--- config.mk ---
export PLATFORM = ihp-sg13g2
export DESIGN_NAME = alu
export DESIGN_NICKNAME = d
export VERILOG_FILES = /design/src/rtl/alu_pkg.sv /design/src/rtl/alu_comb.sv /design/src/rtl/alu.sv
export SDC_FILE = /design/constraint.sdc
export NUM_CORES = 1
export LEC_CHECK = 0
export BUFFER_PORTS_ARGS = -buffer_cell sg13g2_buf_2
export CAP_MARGIN = 0
export CORE_MARGIN = 20
export CORE_UTILIZATION = 55
export CTS_CLUSTER_DIAMETER = 50
export DETAILED_ROUTE_END_ITERATION = 10
export PLACE_DENSITY = 0.87
export RECOVER_POWER = 50
export SLEW_MARGIN = 20
export SYNTH_ARGS = -nofsm -noshare
export SYNTH_HDL_FRONTEND = slang
export SYNTH_SLANG_ARGS = --single-unit
--- constraint.sdc ---
create_clock -name clk -period 2 [get_ports clk]
set_clock_uncertainty 0.2 [all_clocks]
set_input_delay 0.1 -clock clk [delete_from_list [all_inputs] [get_ports clk]]
set_output_delay 0.1 -clock clk [all_outputs]
set_load 0.02 [all_outputs]
--- src/rtl/alu_pkg.sv ---
// Shared definitions for the registered ALU: default width and 4-bit opcode map.
package alu_pkg;

    localparam int DEFAULT_WIDTH = 4;
    localparam int OP_WIDTH      = 4;

    typedef enum logic [OP_WIDTH-1:0] {
        OP_ADD  = 4'b0000,
        OP_SUB  = 4'b0001,
        OP_MUL  = 4'b0010,
        OP_DIV  = 4'b0011,
        OP_SHL  = 4'b0100,
        OP_SHR  = 4'b0101,
        OP_ROL  = 4'b0110,
        OP_ROR  = 4'b0111,
        OP_AND  = 4'b1000,
        OP_OR   = 4'b1001,
        OP_XOR  = 4'b1010,
        OP_NOR  = 4'b1011,
        OP_NAND = 4'b1100,
        OP_XNOR = 4'b1101,
        OP_GT   = 4'b1110,
        OP_EQ   = 4'b1111
    } alu_op_e;

endpackage

--- src/rtl/alu_comb.sv ---
// Combinational ALU core: maps operands and opcode to next result and carry/borrow.
module alu_comb
    import alu_pkg::*;
#(
    parameter int WIDTH = DEFAULT_WIDTH
) (
    input  logic [WIDTH-1:0]    A,
    input  logic [WIDTH-1:0]    B,
    input  logic [OP_WIDTH-1:0] alu_sel,
    output logic [WIDTH-1:0]    result,
    output logic                carry
);

    logic [WIDTH:0]       sum;
    logic [2*WIDTH-1:0]   product;
    logic [WIDTH-1:0]     quotient;

    assign sum     = {1'b0, A} + {1'b0, B};
    assign product = {{WIDTH{1'b0}}, A} * {{WIDTH{1'b0}}, B};
    // Divide-by-zero saturates to all ones rather than relying on tool-specific behaviour.
    assign quotient = (B == '0) ? '1 : (A / B);

    always_comb begin
        result = '0;
        carry  = 1'b0;
        case (alu_sel)
            OP_ADD:  begin
                result = sum[WIDTH-1:0];
                carry  = sum[WIDTH];
            end
            OP_SUB:  begin
                result = A - B;
                carry  = (A < B);
            end
            OP_MUL:  result = product[WIDTH-1:0];
            OP_DIV:  result = quotient;
            OP_SHL:  result = {A[WIDTH-2:0], 1'b0};
            OP_SHR:  result = {1'b0, A[WIDTH-1:1]};
            OP_ROL:  result = {A[WIDTH-2:0], A[WIDTH-1]};
            OP_ROR:  result = {A[0], A[WIDTH-1:1]};
            OP_AND:  result = A & B;
            OP_OR:   result = A | B;
            OP_XOR:  result = A ^ B;
            OP_NOR:  result = ~(A | B);
            OP_NAND: result = ~(A & B);
            OP_XNOR: result = ~(A ^ B);
            OP_GT:   result = {{(WIDTH-1){1'b0}}, (A > B)};
            OP_EQ:   result = {{(WIDTH-1){1'b0}}, (A == B)};
            default: begin
                result = '0;
                carry  = 1'b0;
            end
        endcase
    end

endmodule

--- src/rtl/alu.sv ---
// Registered 4-bit ALU: one-cycle latency from operands/opcode to alu_out/carry_out.
module alu
    import alu_pkg::*;
#(
    parameter int WIDTH = DEFAULT_WIDTH
) (
    input  logic                clk,
    input  logic                rst_n,
    input  logic [WIDTH-1:0]    A,
    input  logic [WIDTH-1:0]    B,
    input  logic [OP_WIDTH-1:0] alu_sel,
    output logic [WIDTH-1:0]    alu_out,
    output logic                carry_out
);

    logic [WIDTH-1:0] next_result;
    logic             next_carry;

    alu_comb #(.WIDTH(WIDTH)) u_comb (
        .A       (A),
        .B       (B),
        .alu_sel (alu_sel),
        .result  (next_result),
        .carry   (next_carry)
    );

    always_ff @(posedge clk or negedge rst_n) begin
        if (!rst_n) begin
            alu_out   <= '0;
            carry_out <= 1'b0;
        end else begin
            alu_out   <= next_result;
            carry_out <= next_carry;
        end
    end

endmodule

==> results.py <==
metrics = {
    "run_status": {
        "run_status": "complete, no violations",
    },
    "routing": {
        "via_count": 1798,
        "wl_metal4_um": 426,
        "vias_per_cell": 6.76,
        "drt_pass1_iterations": 4,
        "drc": 0,
        "totalWireLength_um": 5890,
        "maxUsedRoutingLayer": "Metal5",
        "routed-wl-metal3_um": 2640,
        "route.detailed.wl_per_inst_um": 22.1,
        "routedLengthmetal2_um": 2800,
        "route.antenna.remaining_nets": 0,
        "first_iter_violations": 152,
    },
    "die": {
        "die_x_um": 108,
        "design.die.area_um2": 11700,
        "tapCellCount": 0,
        "area_of_the_core_region_um2": 4350,
        "placement_rows": 17,
        "io_pins": 19,
        "die_boundary_height_um": 108,
        "initial_core_util_pct": 58.6,
    },
    "worst_hold_path": {
        "min_path_type": "in -> reg",
    },
    "setup_path": {
        "arrival_ns": 1.28,
        "timing.critical_path.required_ns": 1.81,
        "start_kind": "input port",
        "timing.critical_path.fanout_max": 7,
        "timing.setup.critical_path_class": "in -> reg",
        "endpoint_kind": "flop",
    },
    "logic_synthesis": {
        "synth.cell_area_um2": 2550,
        "synth-warning-count": 1,
        "number_of_instances_in_the_synthesized_netlist": 237,
        "yosys.cell_types.count": 30,
        "yosysTopAreaCell": "o21ai_1",
        "ys_ff_latch": 5,
        "netlist.area_leader.share_pct": 10.7,
        "synth_sequential_area_ratio_pct": 9.61,
        "synth.avg_cell_area_um2": 10.8,
        "synth.area.top_cells": "o21ai_1 (11%), dfrbpq_1 (9.6%), a21oi_1 (8.5%)",
        "mappedNetlistNets": 251,
    },
    "timing": {
        "tightest_slew_ns": 0.219,
        "finalHoldViolations": 0,
        "worst_slew_margin_rel_pct": 91.3,
        "final-setup-viol-count": 0,
        "finalWorstPathRequiredPeriod_ns": 1.48,
        "slew_viol_final": 0,
        "drv_fanout": 0,
        "maxClockFrequency_mhz": 676,
        "timing.final.crit_share_pct": 73.9,
        "final.setup.tns_ns": 0,
        "grt_setup_unrepaired": "false",
    },
    "grt": {
        "wire_length_of_the_first_global_routing_pass_um": 9530,
        "gr-total-overflow": 0,
        "grt.total_usage_pct": 6.73,
        "antenna_found_initial": 0,
        "first_global_vias": 1653,
        "maximum_number_of_pins_on_one_net_before_global_route_repair": 9,
    },
    "place": {
        "placement.io_buffers": 18,
        "dpl.cell_count": 261,
        "place.gp.congestion": 0.510,
        "dp_hpwl_um": 4860,
    },
    "clock_tree": {
        "clock_tree.htree_level_count": 1,
        "max-clock-path-buffers": 2,
        "cts_resized": 0,
        "numCtsBuffers": 3,
        "post_cts_hold_buffer_count": 1,
        "cts_tree": "done",
        "ctsRootBufferMaster": "buf_2",
        "postCtsSetupRepairBufs": 0,
        "clk_transition_reported_paths_ns": 0.03,
        "cts_num_sinks": 5,
    },
    "pwr": {
        "power.static_leakage_nw": 111,
        "p_per_area_nw_per_um2": 154,
        "irDropWorstVdd_mv": 1.32,
    },
    "layout": {
        "antennaDiodeCount": 0,
        "nets": 281,
        "layout_common_cells": "o21ai_1 (30), buf_1 (30), nand2_1 (28)",
        "fin_cells": 266,
        "synthToLayoutAreaGrowth_pct": 5.05,
        "post_route_cells_drive_above_1_share_pct": 7.89,
    },
    "run": {
        "drv.max_cap_violation_count": 0,
    },
}
[state kept, by name, indices dropped and copies added (netlist names)]
signal     cells
alu_out        4
carry_out      1
[worst paths after layout]
| kind | start | endpoint | cells after the start | slack, ns |
|---|---|---|---|---|
| min | alu_sel[2] | alu_out[1]$_DFF_PN0_ | 3 | 0.05 |
| min in group asynchronous | rst_n | alu_out[2]$_DFF_PN0_ | 2 | 0.39 |
| max | B[1] | alu_out[3]$_DFF_PN0_ | 9 | 0.52 |
| max in group asynchronous | rst_n | alu_out[3]$_DFF_PN0_ | 2 | 1.18 |
[through the flow]
| stage | hold WS, ns | setup WS (ns) | utilization (%) | total power [mW] | area [um^2] |
|---|---|---|---|---|---|
| global route | 0.0512 | 0.432 | 61.6 | 0.435 | 2680 |
| CTS | 0.0483 | 0.561 | 61.8 | 0.410 | 2690 |
| floorplan | -0.00299 | 0.751 | - | 0.308 | 2550 |
| global placement | 0.117 | 0.475 | 60.7 | 0.348 | 2640 |
| detailed placement | 0.119 | 0.433 | 60.7 | 0.354 | 2640 |
| finish | 0.0513 | 0.522 | 61.6 | 0.411 | 2680 |
[power breakdown]
part           switching [mW]  total, mW  internal (mW)
logic                   0.125      0.204         0.0789
clock network          0.0252     0.0562         0.0309
registers             0.00150      0.151          0.149
[logic make-up (layout without fill, tap and decap cells)]
| group | Yosys count | after routing | share of synthesized area [%] |
|---|---|---|---|
| AO/OA/AOI/OAI | 72 | 72 | 28.5 |
| XOR/XNOR | 15 | 15 | 8.54 |
| flip-flops | 5 | 5 | 9.61 |
| buffers and inverters | 30 | 59 | 12.7 |
| AND/OR/NAND/NOR | 112 | 112 | 38.5 |
| multiplexers | 3 | 3 | 2.14 |
[synthesized netlist by cell type]
cell type   n
a21o_1      7
a21oi_1    24
a221oi_1    8
a22oi_1     3
and2_1      6
and3_1      2
and4_1      1
buf_1       6
buf_2       5
buf_4       4
buf_8       5
dfrbpq_1    5
inv_1       8
inv_2       2
mux2_1      3
nand2_1    28
nand2b_1   12
nand2b_2    1
nand3_1     8
nand3b_1    3
nand4_1     2
nor2_1     22
nor2b_1     5
nor3_1     14
nor4_2      1
o21ai_1    30
or2_1       5
or4_1       2
xnor2_1     7
xor2_1      8
[metal layers]
layer / vias up / track usage, %
Metal2: 817 / 17.1
Metal1: 881 / -
Metal3: 98 / 10.6
Metal4: 2 / 0.0814
Metal5: - / 0
[cell type report]
type / instances / area (um^2)
clock buffer: 3 / 27.2
inverter: 10 / 58.1
timing repair buffer: 45 / 361
clock inverter: 1 / 5.44
sequential: 5 / 245
multi-input combinational: 202 / 1980
fill: 271 / 1670
[worst max-delay path: stages]
cell	delay (ns)
buf_2	0.08
buf_1	0.16
nand2_1	0.22
xor2_1	0.16
a21oi_1	0.10
o21ai_1	0.14
xnor2_1	0.16
a21oi_1	0.11
o21ai_1	0.05
No activity file was read; power rests on OpenSTA's default activity.
